[config.mk]
export PLATFORM = asap7
export DESIGN_NAME = wb_arbiter
export DESIGN_NICKNAME = d
export VERILOG_FILES = /design/src/rtl/wb_arb_pkg.sv /design/src/rtl/wb_age_counter.sv /design/src/rtl/wb_arbiter.sv
export SDC_FILE = /design/constraint.sdc
export NUM_CORES = 1
export LEC_CHECK = 0
export ABC_AREA = 1
export BUFFER_PORTS_ARGS = -buffer_cell BUFx2_ASAP7_75t_R
export CORE_MARGIN = 2
export CORE_UTILIZATION = 41
export CORNER = WC
export CTS_BUF_LIST = BUFx4_ASAP7_75t_R BUFx8_ASAP7_75t_R
export CTS_CLUSTER_SIZE = 28
export DETAILED_ROUTE_END_ITERATION = 7
export GPL_TIMING_DRIVEN = 0
export PLACE_DENSITY = 0.84
export SLEW_MARGIN = 30
export SYNTH_ARGS = -nofsm -noshare
export SYNTH_HDL_FRONTEND = slang
export SYNTH_HIERARCHICAL = 1
export SYNTH_MINIMUM_KEEP_SIZE = 0
export SYNTH_SLANG_ARGS = --single-unit
[constraint.sdc]
# times in ps, capacitances in fF
create_clock -name clk_i -period 513 [get_ports clk_i]
set_clock_uncertainty 15 [all_clocks]
set_input_delay 25.65 -clock clk_i [delete_from_list [all_inputs] [get_ports clk_i]]
set_output_delay 25.65 -clock clk_i [all_outputs]
set_load 2 [all_outputs]
[src/rtl/wb_arb_pkg.sv]
// -----------------------------------------------------------------------------
// wb_arb_pkg
// Shared types and defaults for the writeback arbiter.
//   wb_src_e      : writeback source identifier (exe=0, cache=1, mult5=2)
//   wb_payload_t  : one writeback payload (data, addr, instruction, pc)
//   AGE_LIMIT_DEFAULT : default promotion threshold for waiting sources
// -----------------------------------------------------------------------------
package wb_arb_pkg;

    typedef enum logic [1:0] {
        SRC_EXE   = 2'd0,
        SRC_CACHE = 2'd1,
        SRC_MULT5 = 2'd2
    } wb_src_e;

    typedef struct packed {
        logic [31:0] data;
        logic [4:0]  addr;
        logic [31:0] instruction;
        logic [31:0] pc;
    } wb_payload_t;

    localparam int AGE_LIMIT_DEFAULT = 4;

endpackage

[src/rtl/wb_age_counter.sv]
// -----------------------------------------------------------------------------
// wb_age_counter
// Saturating wait counter for one writeback source. Counts cycles where the
// source is presenting a request but is not granted; clears on a grant or when
// the request goes away. aged_o is high once the count has reached AGE_LIMIT.
// Ports:
//   clk_i   : clock (rising edge)
//   rst_i   : asynchronous active-high reset
//   valid_i : source request
//   ready_i : source grant from the arbiter
//   aged_o  : counter is saturated at AGE_LIMIT
// -----------------------------------------------------------------------------
module wb_age_counter
    import wb_arb_pkg::*;
#(
    parameter int AGE_LIMIT = AGE_LIMIT_DEFAULT
) (
    input  logic clk_i,
    input  logic rst_i,
    input  logic valid_i,
    input  logic ready_i,
    output logic aged_o
);

    localparam int CW = $clog2(AGE_LIMIT + 1);

    logic [CW-1:0] r_count;

    always_ff @(posedge clk_i or posedge rst_i) begin
        if (rst_i) begin
            r_count <= '0;
        end else if (!valid_i || ready_i) begin
            r_count <= '0;
        end else if (r_count != CW'(AGE_LIMIT)) begin
            r_count <= r_count + 1'b1;
        end
    end

    assign aged_o = (r_count == CW'(AGE_LIMIT));

endmodule

[src/rtl/wb_arbiter.sv]
// -----------------------------------------------------------------------------
// wb_arbiter
// Three-source writeback arbiter in front of a single register-file write
// port. Base priority exe > cache > mult5; the grant is combinational and the
// granted payload is registered onto the write_* outputs one cycle later.
// Writes to x0 are accepted but never strobed.
// Optional feature: define WB_ARBITER_AGING_EN to let a cache or mult5 request
// that has been blocked for AGE_LIMIT cycles outrank exe (cache wins if both).
// Ports:
//   clk_i, rst_i                      : clock, async active-high reset
//   <s>_valid_i / <s>_ready_o         : per-source handshake (exe, cache, mult5)
//   <s>_data_i/addr_i/instruction_i/pc_i : per-source payload
//   wb_stall_i                        : write port unavailable, grant nothing
//   write_enable_o                    : register-file write strobe
//   write_data_o/addr_o/instruction_o/pc_o : registered granted payload
//   write_src_o                       : source of the registered payload
// -----------------------------------------------------------------------------
module wb_arbiter
    import wb_arb_pkg::*;
#(
    parameter int AGE_LIMIT = AGE_LIMIT_DEFAULT
) (
    input  logic        clk_i,
    input  logic        rst_i,
    input  logic        exe_valid_i,
    output logic        exe_ready_o,
    input  logic [31:0] exe_data_i,
    input  logic [4:0]  exe_addr_i,
    input  logic [31:0] exe_instruction_i,
    input  logic [31:0] exe_pc_i,
    input  logic        cache_valid_i,
    output logic        cache_ready_o,
    input  logic [31:0] cache_data_i,
    input  logic [4:0]  cache_addr_i,
    input  logic [31:0] cache_instruction_i,
    input  logic [31:0] cache_pc_i,
    input  logic        mult5_valid_i,
    output logic        mult5_ready_o,
    input  logic [31:0] mult5_data_i,
    input  logic [4:0]  mult5_addr_i,
    input  logic [31:0] mult5_instruction_i,
    input  logic [31:0] mult5_pc_i,
    input  logic        wb_stall_i,
    output logic        write_enable_o,
    output logic [31:0] write_data_o,
    output logic [4:0]  write_addr_o,
    output logic [31:0] write_instruction_o,
    output logic [31:0] write_pc_o,
    output logic [1:0]  write_src_o
);

    logic        w_cache_aged;
    logic        w_mult5_aged;
    logic [2:0]  w_grant;
    wb_payload_t w_sel_payload;
    wb_src_e     w_sel_src;

    logic        r_write_enable;
    wb_payload_t r_payload;
    wb_src_e     r_src;

`ifdef WB_ARBITER_AGING_EN
    wb_age_counter #(.AGE_LIMIT(AGE_LIMIT)) u_cache_age (
        .clk_i   (clk_i),
        .rst_i   (rst_i),
        .valid_i (cache_valid_i),
        .ready_i (w_grant[SRC_CACHE]),
        .aged_o  (w_cache_aged)
    );

    wb_age_counter #(.AGE_LIMIT(AGE_LIMIT)) u_mult5_age (
        .clk_i   (clk_i),
        .rst_i   (rst_i),
        .valid_i (mult5_valid_i),
        .ready_i (w_grant[SRC_MULT5]),
        .aged_o  (w_mult5_aged)
    );
`else
    // Strict fixed priority: nothing is ever promoted.
    logic w_unused_age_limit;
    assign w_unused_age_limit = (AGE_LIMIT > 0);
    assign w_cache_aged = 1'b0;
    assign w_mult5_aged = 1'b0;
`endif

    // One-hot grant. Reset and stall suppress every grant so nothing is
    // consumed while the write port cannot take it. The aged flags are gated
    // with valid because a counter still reads saturated for one cycle after
    // its source withdraws.
    always_comb begin
        w_grant = 3'b000;
        if (!rst_i && !wb_stall_i) begin
            if (w_cache_aged && cache_valid_i) begin
                w_grant[SRC_CACHE] = 1'b1;
            end else if (w_mult5_aged && mult5_valid_i) begin
                w_grant[SRC_MULT5] = 1'b1;
            end else if (exe_valid_i) begin
                w_grant[SRC_EXE] = 1'b1;
            end else if (cache_valid_i) begin
                w_grant[SRC_CACHE] = 1'b1;
            end else if (mult5_valid_i) begin
                w_grant[SRC_MULT5] = 1'b1;
            end
        end
    end

    always_comb begin
        w_sel_src     = SRC_EXE;
        w_sel_payload = '{exe_data_i, exe_addr_i, exe_instruction_i, exe_pc_i};
        if (w_grant[SRC_CACHE]) begin
            w_sel_src     = SRC_CACHE;
            w_sel_payload = '{cache_data_i, cache_addr_i, cache_instruction_i, cache_pc_i};
        end else if (w_grant[SRC_MULT5]) begin
            w_sel_src     = SRC_MULT5;
            w_sel_payload = '{mult5_data_i, mult5_addr_i, mult5_instruction_i, mult5_pc_i};
        end
    end

    // Payload and source are captured on every transfer (including x0) and
    // held otherwise; only the strobe drops when there is nothing to write.
    always_ff @(posedge clk_i or posedge rst_i) begin
        if (rst_i) begin
            r_write_enable <= 1'b0;
            r_payload      <= '0;
            r_src          <= SRC_EXE;
        end else if (|w_grant) begin
            r_write_enable <= (w_sel_payload.addr != 5'd0);
            r_payload      <= w_sel_payload;
            r_src          <= w_sel_src;
        end else begin
            r_write_enable <= 1'b0;
        end
    end

    assign exe_ready_o         = w_grant[SRC_EXE];
    assign cache_ready_o       = w_grant[SRC_CACHE];
    assign mult5_ready_o       = w_grant[SRC_MULT5];
    assign write_enable_o      = r_write_enable;
    assign write_data_o        = r_payload.data;
    assign write_addr_o        = r_payload.addr;
    assign write_instruction_o = r_payload.instruction;
    assign write_pc_o          = r_payload.pc;
    assign write_src_o         = r_src;

endmodule

[asap7_excerpts/config.mk]
# Some lines of asap7/config.mk
# A value set with ?= is a default, which the design's own settings replace.
export DONT_USE_CELLS          = *x1p*_ASAP7* *xp*_ASAP7*
export DONT_USE_CELLS          += SDF* ICG*
export PLACE_DENSITY ?= 0.60
export MIN_ROUTING_LAYER       ?= M2
export MIN_CLK_ROUTING_LAYER   ?= M4
export MAX_ROUTING_LAYER       ?= M7
[asap7_excerpts/tech.lef]
# Some lines of asap7/lef/asap7_tech_1x_201209.lef
LAYER M2
  TYPE ROUTING ;
  DIRECTION HORIZONTAL ;
  WIDTH 0.018 ;
  PITCH 0.045 0.036 ;
END M2
LAYER M3
  TYPE ROUTING ;
  DIRECTION VERTICAL ;
  PITCH 0.036 ;
  WIDTH 0.018 ;
END M3
LAYER M4
  TYPE ROUTING ;
  DIRECTION HORIZONTAL ;
  PITCH 0.048 ;
  WIDTH 0.024 ;
END M4
LAYER M5
  TYPE ROUTING ;
  DIRECTION VERTICAL ;
  PITCH 0.048 ;
  WIDTH 0.024 ;
END M5
LAYER M6
  TYPE ROUTING ;
  DIRECTION HORIZONTAL ;
  PITCH 0.064 ;
  WIDTH 0.032 ;
END M6
LAYER M7
  TYPE ROUTING ;
  DIRECTION VERTICAL ;
  PITCH 0.064 ;
  WIDTH 0.032 ;
  TYPE ROUTING ;
  DIRECTION VERTICAL ;
END M7
# Some lines of asap7/lef/asap7sc7p5t_28_R_1x_220121a.lef
SITE asap7sc7p5t
  CLASS CORE ;
  SIZE 0.054 BY 0.270 ;
END asap7sc7p5t
[asap7_excerpts/setRC.tcl]
# Some lines of asap7/setRC.tcl
# Resistance in kohm and capacitance in fF, per um of wire. Final timing uses extracted values instead.
set_layer_rc -layer M2 -resistance 4.62311E-02 -capacitance 1.84542E-01
set_layer_rc -layer M3 -resistance 3.63251E-02 -capacitance 1.53955E-01
set_layer_rc -layer M4 -resistance 2.03083E-02 -capacitance 1.89434E-01
set_layer_rc -layer M5 -resistance 1.93005E-02 -capacitance 1.71593E-01
set_layer_rc -layer M6 -resistance 1.18619E-02 -capacitance 1.76146E-01
set_layer_rc -layer M7 -resistance 1.25311E-02 -capacitance 1.47030E-01
set_wire_rc -signal -resistance 3.23151E-02 -capacitance 1.73323E-01
set_wire_rc -clock -resistance 5.13971E-02 -capacitance 1.44549E-01
[asap7_excerpts/cells.lib]
/* Parts of the Liberty data used for synthesis and timing (excerpt, values as in the source). It
   holds, for a selection of cell families, the type with the most instances after synthesis of run
   1. It also covers part of the worst setup path after layout of run 1. Some of that path's arcs
   have their delay table, with only the index points near the path's slews and loads. Where several
   tables fit an arc's edges, the slowest sets its delay; tables that set no delay on this path are
   left out. The other tables are samples, cut to their first index points. Units and nominal
   conditions, the same in each file, are given once. Everything else is left out. */
/* asap7/lib/NLDM/asap7sc7p5t_AO_RVT_SS_nldm_211120.lib.gz */
library (asap7sc7p5t_AO_RVT_SS_nldm_211120) {
  delay_model : table_lookup;
  capacitive_load_unit (1,ff);
  leakage_power_unit : "1pW";
  time_unit : "1ps";
  voltage_unit : "1V";
  input_threshold_pct_fall : 50;
  input_threshold_pct_rise : 50;
  nom_temperature : 100;
  nom_voltage : 0.63;
  output_threshold_pct_fall : 50;
  output_threshold_pct_rise : 50;
  slew_lower_threshold_pct_fall : 10;
  slew_lower_threshold_pct_rise : 10;
  slew_upper_threshold_pct_fall : 90;
  slew_upper_threshold_pct_rise : 90;
  operating_conditions (PVT_0P63V_100C) {
    process : 1;
    temperature : 100;
    voltage : 0.63;
  }
  lu_table_template (delay_template_7x7_x1) {
    variable_1 : input_net_transition;
    variable_2 : total_output_net_capacitance;
  }
  cell (AOI22x1_ASAP7_75t_R) {
    area : 0.1458;
    pin (Y) {
      direction : output;
      function : "(!A1 * !B1) + (!A1 * !B2) + (!A2 * !B1) + (!A2 * !B2)";
      timing () {
        related_pin : "B1";
        timing_sense : negative_unate;
        timing_type : combinational;
        when : "(!A1 * A2 * B2)";
        cell_rise (delay_template_7x7_x1) {
          index_1 ("10, 20");
          index_2 ("0.72, 1.44, 2.88");
          values ( \
            "19.529, 24.1511, 33.3162", \
            "22.141, 26.7896, 35.9567" \
          );
        }
      }
    }
    pin (A1) {
      direction : input;
      capacitance : 0.987656;
      rise_capacitance : 0.987656;
      fall_capacitance : 0.974567;
    }
    pin (A2) {
      direction : input;
      capacitance : 1.12209;
      rise_capacitance : 1.12209;
      fall_capacitance : 1.12164;
    }
    pin (B1) {
      direction : input;
      capacitance : 0.901128;
      rise_capacitance : 0.901128;
      fall_capacitance : 0.89825;
    }
    pin (B2) {
      direction : input;
      capacitance : 1.03835;
      rise_capacitance : 1.02874;
      fall_capacitance : 1.03835;
    }
  }
}
/* asap7/lib/NLDM/asap7sc7p5t_INVBUF_RVT_SS_nldm_220122.lib.gz */
library (asap7sc7p5t_INVBUF_RVT_SS_nldm_211120) {
  lu_table_template (delay_template_7x7_x1) {
    variable_1 : input_net_transition;
    variable_2 : total_output_net_capacitance;
  }
  cell (BUFx2_ASAP7_75t_R) {
    area : 0.0729;
    pin (Y) {
      direction : output;
      function : "A";
      timing () {
        related_pin : "A";
        timing_sense : positive_unate;
        timing_type : combinational;
        cell_rise (delay_template_7x7_x1) {
          index_1 ("40, 80, 160");
          index_2 ("1.44, 2.88, 5.76, 11.52, 23.04");
          values ( \
            "36.702, 41.9959, 51.6744, 70.2806, 107.291", \
            "46.8935, 52.3365, 62.1418, 80.8792, 117.768", \
            "60.9308, 66.7068, 76.5867, 95.437, 132.318" \
          );
        }
      }
    }
    pin (A) {
      direction : input;
      capacitance : 0.5065;
      rise_capacitance : 0.5065;
      fall_capacitance : 0.506375;
    }
  }
  cell (INVx1_ASAP7_75t_R) {
    area : 0.04374;
    leakage_power () {
      value : 707.158;
    }
    pin (Y) {
      direction : output;
      function : "!A";
    }
    pin (A) {
      direction : input;
      capacitance : 0.578766;
      rise_capacitance : 0.578766;
      fall_capacitance : 0.578112;
    }
  }
}
/* asap7/lib/NLDM/asap7sc7p5t_SEQ_RVT_SS_nldm_220123.lib */
library (asap7sc7p5t_SEQ_RVT_SS_nldm_220123) {
  power_lut_template (passive_power_template_7x1) {
    variable_1 : input_transition_time;
  }
  cell (DFFASRHQNx1_ASAP7_75t_R) {
    area : 0.37908;
    leakage_power () {
      value : 4004.39;
    }
    pin (QN) {
      direction : output;
      function : "IQN";
    }
    pin (CLK) {
      direction : input;
      capacitance : 0.433982;
      rise_capacitance : 0.433982;
      fall_capacitance : 0.433396;
      internal_power () {
        when : "(!D * !RESETN * !SETN * !QN)";
        rise_power (passive_power_template_7x1) {
          index_1 ("5, 10, 20");
          values ( \
            "0.212268, 0.210696, 0.208206" \
          );
        }
      }
    }
    pin (D) {
      direction : input;
      capacitance : 0.527811;
      rise_capacitance : 0.527811;
      fall_capacitance : 0.521693;
    }
    pin (RESETN) {
      direction : input;
      capacitance : 0.704025;
      rise_capacitance : 0.704025;
      fall_capacitance : 0.701066;
    }
    pin (SETN) {
      direction : input;
      capacitance : 1.02641;
      rise_capacitance : 1.02641;
      fall_capacitance : 1.0259;
    }
    ff (IQN,IQNN) {
      clear : "!SETN";
      clocked_on : "CLK";
      next_state : "!D";
      preset : "!RESETN";
    }
  }
}
/* asap7/lib/NLDM/asap7sc7p5t_SIMPLE_RVT_SS_nldm_211120.lib.gz */
library (asap7sc7p5t_SIMPLE_RVT_SS_nldm_211120) {
  lu_table_template (delay_template_7x7_x1) {
    variable_1 : input_net_transition;
    variable_2 : total_output_net_capacitance;
  }
  cell (NAND2x1_ASAP7_75t_R) {
    area : 0.08748;
    leakage_power () {
      value : 1019.9;
    }
    pin (Y) {
      direction : output;
      function : "(!A) + (!B)";
    }
    pin (A) {
      direction : input;
      capacitance : 0.924899;
      rise_capacitance : 0.924899;
      fall_capacitance : 0.89242;
    }
    pin (B) {
      direction : input;
      capacitance : 0.924444;
      rise_capacitance : 0.924352;
      fall_capacitance : 0.924444;
    }
  }
  cell (NAND3x2_ASAP7_75t_R) {
    area : 0.2916;
    pin (Y) {
      direction : output;
      function : "(!A) + (!B) + (!C)";
      timing () {
        related_pin : "A";
        timing_sense : negative_unate;
        timing_type : combinational;
        cell_fall (delay_template_7x7_x1) {
          index_1 ("20, 40, 80, 160");
          index_2 ("5.76, 11.52, 23.04");
          values ( \
            "24.3442, 36.9422, 61.8602", \
            "30.6452, 43.334, 67.9138", \
            "39.5585, 55.4286, 80.7169", \
            "50.5753, 72.0093, 105.287" \
          );
        }
      }
    }
    pin (A) {
      direction : input;
      capacitance : 2.46724;
      rise_capacitance : 2.46419;
      fall_capacitance : 2.46724;
    }
    pin (B) {
      direction : input;
      capacitance : 2.40927;
      rise_capacitance : 2.40927;
      fall_capacitance : 2.32231;
    }
    pin (C) {
      direction : input;
      capacitance : 2.20627;
      rise_capacitance : 2.20627;
      fall_capacitance : 2.10353;
    }
  }
  cell (NOR2x2_ASAP7_75t_R) {
    area : 0.1458;
    pin (Y) {
      direction : output;
      function : "(!A * !B)";
      timing () {
        related_pin : "B";
        timing_sense : negative_unate;
        timing_type : combinational;
        cell_rise (delay_template_7x7_x1) {
          index_1 ("20, 40");
          index_2 ("5.76, 11.52");
          values ( \
            "30.8185, 49.2726", \
            "37.1449, 55.6709" \
          );
        }
      }
    }
    pin (A) {
      direction : input;
      capacitance : 1.81013;
      rise_capacitance : 1.75854;
      fall_capacitance : 1.81013;
    }
    pin (B) {
      direction : input;
      capacitance : 1.92722;
      rise_capacitance : 1.92722;
      fall_capacitance : 1.9247;
    }
  }
}
-- The excerpt's cells in the synthesized netlist of run 1
- cells by type (library cell ; number ; area of all instances (um2)):
    NAND2x1 ; 195 ; 17.059
    INVx1 ; 110 ; 4.811
    DFFASRHQNx1 ; 104 ; 39.424
    AOI22x1 ; 96 ; 13.997
    BUFx2 ; 28 ; 2.041
    NAND3x2 ; 2 ; 0.583
    NOR2x2 ; 1 ; 0.146
    other types (14) ; 269 ; 28.329
    total ; 805 ; 106.390

-- Cell delays on the worst setup path of the routed design of run 1
Loads are pin plus wire capacitance. Wire resistance can move a delay away from a plain table lookup.
- kind: in2reg
- input arrival: 25.6 ps
- arcs (library cell ; pins ; transitions ; input wire delay (ps) ; input slew (ps) ; load (fF) ; arc delay (ps)):
    BUFx2 ; A -> Y ; fall -> fall ; 0.1 ; 0.4 ; 0.66 ; 23.6
    BUFx2 ; A -> Y ; fall -> fall ; 0.1 ; 11.0 ; 0.67 ; 27.2
    BUFx2 ; A -> Y ; fall -> fall ; 0.1 ; 11.0 ; 2.87 ; 34.2
    NOR2x2 ; B -> Y ; fall -> rise ; 0.4 ; 22.1 ; 8.33 ; 38.5
    NAND3x2 ; A -> Y ; rise -> fall ; 2.3 ; 69.7 ; 7.33 ; 40.5
    INVx2 ; A -> Y ; fall -> rise ; 2.6 ; 55.6 ; 12.24 ; 61.8
    BUFx2 ; A -> Y ; rise -> rise ; 3.3 ; 98.5 ; 12.04 ; 85.3
    NAND2x1 ; B -> Y ; rise -> fall ; 1.3 ; 95.7 ; 1.10 ; 27.6
    AO21x1 ; A1 -> Y ; fall -> fall ; 0.2 ; 32.5 ; 0.67 ; 37.4
    BUFx2 ; A -> Y ; fall -> fall ; 0.1 ; 15.2 ; 1.66 ; 31.8
    AOI22x1 ; B1 -> Y ; fall -> rise ; 0.3 ; 16.1 ; 1.31 ; 24.9
    BUFx2 ; A -> Y ; rise -> rise ; 0.2 ; 42.8 ; 0.81 ; 35.1
- arrival time: 504.5 ps
- required time: 564.0 ps
- path slack: 59.4 ps

==> results of run 1 <==
[cells by family after synthesis]
kind of cell,Yosys count
AND/OR/NAND/NOR,216
flip-flops,104
AO/OA/AOI/OAI,307
buffers and inverters,177
other,1
[per-layer routing]
metal	vias up	GRT usage [%]	wire length (um)
M1	4797	-	-
M2	6774	22.6	1350
M3	1365	23.4	2370
M4	278	7.84	810
M5	2	5.32	373
M6	2	0.0149	0
M7	-	0.0971	4
[final cells by class]
cell class                 instances  area [um2]  area share, %
timing repair buffer            1015        74.5           39.1
multi-input combinational        523        55.0           28.8
sequential                       104        39.4           20.7
buffer                            65        7.00           3.67
inverter                         112        5.02           2.63
tie                              104        4.55           2.39
tap                              118        3.44           1.80
clock buffer                      11        1.12          0.589
clock inverter                     5       0.700          0.367
[worst max-delay path, delay by kind of cell]
kind	cells	cell delay, ps
simple gates	3	107
compound gates	2	62
buf+inv	7	299
[flip-flops by register name, indices dropped and copies added, names as in the netlist]
name	count
write_data_o	32
write_src_o	2
write_enable_o	1
write_addr_o	5
write_pc_o	32
write_instruction_o	32
[worst max path at each step]
stage                           from  cells past startpoint  slack (ps)                      endpoint
after global routing           rst_i                      9          44                 cache_ready_o
after CTS                      rst_i                      8          92                 cache_ready_o
after global placement         rst_i                      8          72     write_pc_o[2]$_DFFE_PP0P_
after floorplan           wb_stall_i                      7         180  write_data_o[30]$_DFFE_PP0P_
after detailed placement       rst_i                      8          58    write_pc_o[30]$_DFFE_PP0P_
final                          rst_i                     12          59    write_pc_o[14]$_DFFE_PP0P_
[power groups by stage]
stage | combinational [uW] | sequential, uW | clock, uW
floorplan | 126 | 240 | 0
detailed placement | 220 | 243 | 0
global placement | 216 | 243 | 0
CTS | 268 | 238 | 105
finish | 317 | 240 | 103
global route | 330 | 241 | 109
[through the flow]
stage | total power (uW) | setup slack (ps) | area, um2 | util, %
after floorplan | 365 | 180 | 111 | -
after global placement | 459 | 71.7 | 145 | 56.6
after detailed placement | 462 | 58.0 | 145 | 56.9
after CTS | 611 | 92.3 | 169 | 66.0
after global routing | 680 | 44.4 | 191 | 74.7
final | 660 | 59.4 | 191 | 74.7
[placed cells by master (no fill, tap or decap), types with 2 or more instances in the layout]
| cell | Yosys | final |
|---|---|---|
| BUFx2 | 28 | 1041 |
| NAND3x2 | 2 | 2 |
| NAND2x1 | 195 | 195 |
| BUFx6f | 4 | 4 |
| AOI22x1 | 96 | 96 |
| AO21x1 | 102 | 102 |
| AOI21x1 | 99 | 99 |
| BUFx12f | 7 | 7 |
| INVx2 | 1 | 2 |
| OAI21x1 | 9 | 9 |
| OR2x2 | 4 | 4 |
| BUFx4 | 0 | 11 |
| TIEHIx1 | 1 | 104 |
| DFFASRHQNx1 | 104 | 104 |
| AND2x2 | 7 | 7 |
| INVx6 | 0 | 2 |
| BUFx16f | 0 | 2 |
| BUFx3 | 17 | 17 |
| INVx1 | 110 | 109 |
| INVx5 | 0 | 2 |
| NOR2x1 | 7 | 7 |
| BUFx4f | 9 | 9 |
==> summary.txt, run 1 <==
Placement
  • Final HPWL DP: 3120 um
  • Buffers on Ports: 415
  • Inst Count DP: 1,443
  • Placer congestion estimate: 0.593

Layout
  • Fill count: 974
  • ANT cells: 0
  • Final std cells w/o fill: 2,057
  • Nets: 2,243
  • Area grow syn2layout: 79.3%
  • Share of cells above drive strength 1: 57.5%

Synth
  • Yosys top cell area share: 37.1%
  • Top FF cell, synth: DFFASRHQNx1
  • Synth Instances: 805
  • Xor and xnor fraction of the mapped netlist area: 0%
  • Compound-Gate Fraction of Synth Area: 33.5%
  • Yosys reg bits: 104
  • Commonest cells post-synth: 195 x NAND2x1, 110 x INVx1, 104 x DFFASRHQNx1
  • Syn Std Cell Area: 106 um2
  • Asr flop ratio synth: 100%
  • Post-synthesis simple-gate area fraction: 18.2%
  • Synth Area per Inst: 0.132 um2
  • Largest family of logic cells by synthesized area: compound AO/OA/AOI/OAI gates
  • Post-synthesis sequential area ratio: 37.1%
  • Yosys warnings: 32
  • Synth area leader: DFFASRHQNx1
  • Most frequent cell after synthesis: NAND2x1
  • Unique masters post-synth: 21
  • Area contributors post-synth: DFFASRHQNx1 37%, NAND2x1 16%, AOI22x1 13%, AOI21x1 11%, AO21x1 8.4%
  • Adder-cell share of the synthesized area: 0%

Worst hold path
  • Worst hold path endpoint: write_addr_o[3]$_DFFE_PP0P_
  • Worst hold path depth: 5
  • Hold Path Class: in -> reg
  • Worst Hold Launch: exe_addr_i[3]

Detailed routing
  • Final ANT Viol Nets: 0
  • Via Count: 13,200
  • Initial DRC count: 315
  • Drt pass-1 iters: 4
  • Vias/cell: 6.43
  • Drt total wl: 4900 um
  • Drt drc: 0
  • Avg WL per Cell: 2.38 um

Clock network
  • Hold-fix buffers, CTS: 295
  • H-tree levels: 3
  • Maximum root-to-sink buffer count: 2
  • CTS tree: built
  • Clock Latency Late Sink: 98 ps
  • Reg clk slew, reported paths: 48 ps
  • Post-CTS Setup Repair Bufs: 0
  • Num Clock Sinks: 104
  • CTS Buf Count: 9
  • Clock root cell: BUFx4
  • Post-CTS sizing: 0

Timing
  • Final slew viol count: 0
  • Final hold slack: 9.17 ps
  • Worst relative slew slack: 38.2%
  • Endpoints failing setup: 0
  • Fmax: 2200 MHz
  • Final TNS setup: 0 ps
  • Final Hold Fails: 0
  • Post-layout min period: 454 ps
  • Tcrit/Tclk final: 88.4%
  • RSZ-0062 raised after global routing: no
  • Worst Tran Pin Value: 198 ps

Worst setup path
  • FF-to-FF setup slack: 294 ps
  • Setup CP Type: in -> reg
  • Worst setup SP type: primary input
  • CP most frequent cell: BUFx2
  • Critical R2R Capture: write_instruction_o[18]$_DFFE_PP0P_
  • Worst setup EP type: flip-flop
  • CP max-delay cell: BUFx2
  • Worst-path cell chain: BUFx2 > BUFx2 > BUFx2 > NOR2x2 > NAND3x2 > INVx2 > BUFx2 > NAND2x1 > AO21x1 > BUFx2 > AOI22x1 > BUFx2
  • R2R Path Start: write_instruction_o[18]$_DFFE_PP0P_
  • Reg2Reg Depth: 2
  • Slowest stage delay, CP: 85 ps
  • Worst Path Arrival: 505 ps
  • Crit Path Max Fanout: 10
  • WP data required: 564 ps

Floorplan
  • Row Count: 59
  • Ports: 416
  • Die Span Y: 20.1 um
  • Initial core utilization: 41.6%
  • Core Box Area: 255 um2
  • Die width: 20.1 um
  • Die area: 404 um2

Power and ir drop
  • Worst VDD drop: 1.82 mV
  • Leak: 2.05 uW
  • Pint: 418 uW
  • Sw Ratio: 36.3%
  • PwrDens: 3460 mW/mm2
  • Comb pwr share: 48.1%
  • Clock power share: 15.6%
  • Seq pwr share: 36.4%
  • Net switching power: 239 uW

Global route
  • First-pass GRT wire length: 6190 um
  • Total gr overflow: 0
  • All-Layer GR Usage: 12.0%
  • Vias in the first global route: 11,100
  • Largest net degree at the start of global routing: 41

Job
  • Maxcap violations: 0

Outcome
  • Status: finished clean
Power figures use the tool's default switching activity.
==> run 2, diff against run 1 <==
--- a/config.mk
+++ b/config.mk
@@ -14,6 +14,7 @@
 export CTS_CLUSTER_SIZE = 28
 export DETAILED_ROUTE_END_ITERATION = 7
 export GPL_TIMING_DRIVEN = 0
+export HOLD_SLACK_MARGIN = 15.0
 export PLACE_DENSITY = 0.84
 export SLEW_MARGIN = 30
 export SYNTH_ARGS = -nofsm -noshare
==> run 2 against run 1 <==
Against the previous run: the flow now finishes with violations (hold timing); final cell count rose by 2.5%; sequential power about the same; clock power hardly changed; worst hold slack worse by 17 ps; clock-buffer cell count unchanged; combinational power rose by 6.9%; sequential share of layout area decreased by 0.40 points; flip-flop and latch count did not move; critical path depth is 1 higher; power is 3.6% higher; first-iteration DRC count fell by 2.5%; design area is 1.9% higher; critical endpoint is now write_data_o[9]$_DFFE_PP0P_; largest cell class unchanged.
==> summary.txt, run 2 (synthesis results as in run 1) <==
Worst setup path
  • WP data required: 572 ps
  • CP Launch Point: rst_i
  • Worst setup SP type: primary input
  • Crit Path Max Fanout: 10
  • Worst Path Arrival: 531 ps
  • Critical R2R Capture: write_data_o[25]$_DFFE_PP0P_
  • Reg2Reg Depth: 3
  • FF-to-FF setup slack: 270 ps
  • Setup CP Type: in -> reg
  • R2R Path Start: write_data_o[25]$_DFFE_PP0P_
  • Critical Path Sink: write_data_o[9]$_DFFE_PP0P_
  • Worst setup EP type: flip-flop

Detailed routing
  • M4 wire len: 838 um
  • WL M3: 2430 um
  • Avg WL per Cell: 2.39 um
  • Initial DRC count: 307
  • Final ANT Viol Nets: 0
  • Vias/cell: 6.45
  • Drt drc: 0
  • Drt total wl: 5040 um
  • Via Count: 13,600
  • Drt pass-1 iters: 4
  • Sum of routed wire segments on M2: 1380 um

Clock network
  • Maximum root-to-sink buffer count: 2
  • Num Clock Sinks: 104
  • CTS Buf Count: 9
  • Clock root cell: BUFx4
  • H-tree levels: 3
  • CTS tree: built
  • Clock Latency Late Sink: 99 ps
  • Post-CTS sizing: 0
  • Reg clk slew, reported paths: 52 ps

Power and ir drop
  • PwrDens: 3520 mW/mm2
  • Leak: 2.10 uW
  • Worst VDD drop: 1.94 mV

Timing
  • Final TNS setup: 0 ps
  • Final slew viol count: 0
  • RSZ-0062 raised after global routing: no
  • Final hold slack: -7.88 ps
  • Endpoints failing setup: 0
  • Worst Tran Pin Value: 194 ps
  • Worst relative slew slack: 39.3%
  • Post-layout min period: 472 ps
  • Final Hold Fails: 16
  • Tcrit/Tclk final: 92.0%
  • Final worst slack: 40.8 ps
  • Fmax: 2120 MHz

Global route
  • First-pass GRT wire length: 6180 um
  • Total gr overflow: 0
  • Largest net degree at the start of global routing: 41
  • Vias in the first global route: 11,100
  • All-Layer GR Usage: 12.0%

Layout
  • Commonest non-fill, non-tap cells in the layout: 1,092 x BUFx2, 195 x NAND2x1, 109 x INVx1
  • ANT cells: 0
  • Area grow syn2layout: 82.8%
  • Commonest non-fill, non-tap cell in the layout: BUFx2
  • Share of cells above drive strength 1: 58.5%
  • Final Util: 76.1%
  • Nets: 2,294

Floorplan
  • Die width: 20.1 um
  • Die area: 404 um2
  • Core Box Area: 255 um2
  • Ports: 416
  • Row Count: 59
  • Die Span Y: 20.1 um
  • Initial core utilization: 41.6%

Placement
  • Pre-CTS setup slack: 58.0 ps
  • Final HPWL DP: 3120 um
  • Buffers on Ports: 415
  • Placer congestion estimate: 0.593

Outcome
  • Status: finished, violations left
  • Failing checks: hold timing

Job
  • Maxcap violations: 0

Worst hold path
  • Hold Path Class: in -> reg
-- run 2: critical path, stage by stage --
cell and delay (ps):
BUFx2 24, BUFx2 27, BUFx2 34, NOR2x2 38, NAND3x2 53, INVx3 38, BUFx3 60, BUFx2 76
AOI21x1 24, BUFx2 35, AOI22x1 24, BUFx2 35, BUFx2 25
-- run 2: stage by stage --
| stage | instance area, um2 | power (uW) | std cells |
|---|---|---|---|
| 2_1_floorplan | 111 | 365 | 908 |
| 3_3_place_gp | 145 | 459 | 1441 |
| 3_5_place_dp | 145 | 462 | 1443 |
| 4_1_cts | 169 | 611 | 1755 |
| 5_1_grt | 194 | 702 | 2108 |
| 6_report | 194 | 684 | 2108 |
-- run 2: final cells by class --
type	instances	area [um2]
timing repair buffer	1066	78.2
fill	942	61.0
multi-input combinational	523	55.0
sequential	104	39.4
buffer	65	7.00
inverter	112	5.02
tie	104	4.55
tap	118	3.44
clock buffer	11	1.12
clock inverter	5	0.700
-- run 2: worst min path at each step --
stage | cells after the start | slack (ps) | startpoint | end
floorplan | 2 | 23 | cache_data_i[12] | write_data_o[12]$_DFFE_PP0P_
global placement | 3 | 51 | cache_pc_i[25] | write_pc_o[25]$_DFFE_PP0P_
detailed placement | 2 | 43 | rst_i | write_pc_o[15]$_DFFE_PP0P_
CTS | 3 | -62 | cache_data_i[23] | write_data_o[23]$_DFFE_PP0P_
global route | 5 | -12 | exe_data_i[23] | write_data_o[23]$_DFFE_PP0P_
finish | 5 | -8 | exe_data_i[23] | write_data_o[23]$_DFFE_PP0P_
-- run 2: timing repair --
| item | 4_1_cts | 5_1_grt |
|---|---|---|
| endpoints found under the hold margin | 207 | 103 |
| hold buffers | 296 | 353 |
| setup buffers | 0 | 0 |
-- run 2: power by group --
part           internal (uW)  total, uW  switching (uW)  leakage [uW]
clock                   35.3        105            69.6        0.0264
combinational            186        339             151          1.79
sequential               212        240            27.1         0.275
-- run 2: routing by layer --
metal,part of all wire (%),GRT usage (%)
M6,0,0.0149
M2,27,22.5
M4,17,7.93
M5,8.0,5.32
M7,0,0.0971
M3,48,23.3
==> run 3, diff against run 2 <==
--- a/config.mk
+++ b/config.mk
@@ -15,6 +15,7 @@
 export DETAILED_ROUTE_END_ITERATION = 7
 export GPL_TIMING_DRIVEN = 0
 export HOLD_SLACK_MARGIN = 15.0
+export MAX_ROUTING_LAYER = M5
 export PLACE_DENSITY = 0.84
 export SLEW_MARGIN = 30
 export SYNTH_ARGS = -nofsm -noshare
==> run 3 against run 2 <==
Against the previous run: critical path type unchanged; design area stayed put; sequential share of layout area did not move; die area did not move; largest power group unchanged; critical endpoint is now write_instruction_o[24]$_DFFE_PP0P_; wire length grew 0.40%; worst setup slack got worse by 2.0 ps; final cell count stayed put; the run still ends with hold timing unresolved; non-clock buffer count did not move.
==> summary.txt, run 3 (synthesis results as in run 1) <==
Global route
  • All-Layer GR Usage: 15.6%
  • First-pass GRT wire length: 6140 um
  • Largest net degree at the start of global routing: 41
  • Total gr overflow: 0
  • Vias in the first global route: 11,100

Timing
  • Fmax: 2110 MHz
  • Final TNS setup: 0 ps
  • Final hold slack: -5.86 ps
  • RSZ-0062 raised after global routing: no
  • Endpoints failing setup: 0
  • Worst Tran Pin Value: 192 ps
  • Final slew viol count: 0
  • Worst relative slew slack: 39.9%
  • Final Hold Fails: 13
  • Post-layout min period: 474 ps
  • Tcrit/Tclk final: 92.4%

Clock network
  • H-tree levels: 3
  • Clock root cell: BUFx4
  • Post-CTS Setup Repair Bufs: 0
  • Reg clk slew, reported paths: 51 ps
  • CTS tree: built
  • CTS Buf Count: 9
  • Maximum root-to-sink buffer count: 2
  • Num Clock Sinks: 104
  • Clock Latency Late Sink: 98 ps

Power and ir drop
  • Tot Pwr: 683 uW
  • Leak: 2.09 uW
  • Worst VDD drop: 1.99 mV
  • PwrDens: 3510 mW/mm2

Placement
  • Buffers on Ports: 415
  • Inst Count DP: 1,443
  • Placer congestion estimate: 0.660
  • Final HPWL DP: 3120 um

Worst hold path
  • Hold Path Class: in -> reg

Worst setup path
  • Worst setup EP type: flip-flop
  • WP data required: 568 ps
  • Worst Path Arrival: 529 ps
  • Worst setup SP type: primary input
  • Setup CP Type: in -> reg
  • Crit Path Max Fanout: 10

Layout
  • Commonest non-fill, non-tap cells in the layout: 1,092 x BUFx2, 195 x NAND2x1, 109 x INVx1
  • ANT cells: 0
  • Storage cell area: 39.4 um2
  • Fill count: 940
  • Final std cells w/o fill: 2,108
  • Commonest non-fill, non-tap cell in the layout: BUFx2
  • Nets: 2,294
  • Multi-input logic area: 55.0 um2
  • Area grow syn2layout: 82.8%
  • Share of cells above drive strength 1: 58.5%

Floorplan
  • Core Box Area: 255 um2
  • Initial core utilization: 41.6%
  • Ports: 416
  • Die area: 404 um2
  • Row Count: 59
  • Die Span Y: 20.1 um
  • Die width: 20.1 um

Detailed routing
  • Vias/cell: 6.48
  • Drt drc: 0
  • Drt total wl: 5060 um
  • Avg WL per Cell: 2.40 um
  • Drt pass-1 iters: 4
  • Via Count: 13,700
  • Final ANT Viol Nets: 0
  • Initial DRC count: 251

Outcome
  • Failing checks: hold timing
  • Status: finished, violations left

Job
  • Maxcap violations: 0
## run 3: what timing repair did
action,4_1_cts,5_1_grt
gates resized for setup,0,0
hold endpoints to repair,207,103
setup endpoints to repair,0,0
hold buffers,296,353
## run 3: final cells by class
| class | count | area share [%] |
|---|---|---|
| Tie cell | 104 | 2.34 |
| Inverter | 112 | 2.58 |
| Multi-Input combinational cell | 523 | 28.3 |
| Clock buffer | 11 | 0.577 |
| Clock inverter | 5 | 0.360 |
| Sequential cell | 104 | 20.3 |
| Timing Repair Buffer | 1066 | 40.2 |
| Tap cell | 118 | 1.77 |
| Buffer | 65 | 3.60 |
## run 3: per-stage QoR
stage,instance area [um2],worst slack [ps],utilization [%],hold WS [ps]
global route,194,31.8,76.1,-12.8
detailed placement,145,57.9,56.9,42.6
finish,194,38.8,76.1,-5.86
CTS,169,66.1,66.0,-62.2
floorplan,111,180,-,23.4
global placement,145,71.6,56.6,51.2
## run 3: routing by layer
metal	routed length [um]	vias up	global-route usage, %
M4	789	298	7.49
M5	400	0	5.59
M7	0	-	-
M1	-	4899	-
M6	0	0	-
M3	2440	1436	23.2
M2	1440	7024	22.9
## run 3: path summary, 6_finish.rpt
kind	from	to	slack (ps)	cells past startpoint
min in group asynchronous	rst_i	write_pc_o[18]$_DFFE_PP0P_	33	6
max in group asynchronous	rst_i	write_data_o[3]$_DFFE_PP0P_	345	6
worst min-delay path	exe_instruction_i[12]	write_instruction_o[12]$_DFFE_PP0P_	-6	5
worst min register to register	write_src_o[0]$_DFFE_PP0P_	write_src_o[0]$_DFFE_PP0P_	87	2
worst max-delay path	rst_i	write_instruction_o[24]$_DFFE_PP0P_	39	13
worst max register to register	write_instruction_o[24]$_DFFE_PP0P_	write_instruction_o[24]$_DFFE_PP0P_	269	3
## run 3: worst max-delay path: stages
cell	delay, ps
BUFx2	24
BUFx2	27
BUFx2	34
NOR2x2	38
NAND3x2	53
INVx3	39
BUFx3	59
BUFx2	76
AOI21x1	24
BUFx2	35
AOI22x1	24
BUFx2	35
BUFx2	25
## run 3: report_power, final
group	internal (uW)	leakage (uW)	switching [uW]	total [uW]
logic	186	1.79	152	340
registers	212	0.275	27.1	240
clock network	35.3	0.0264	68.6	104
total	434	2.09	247	683
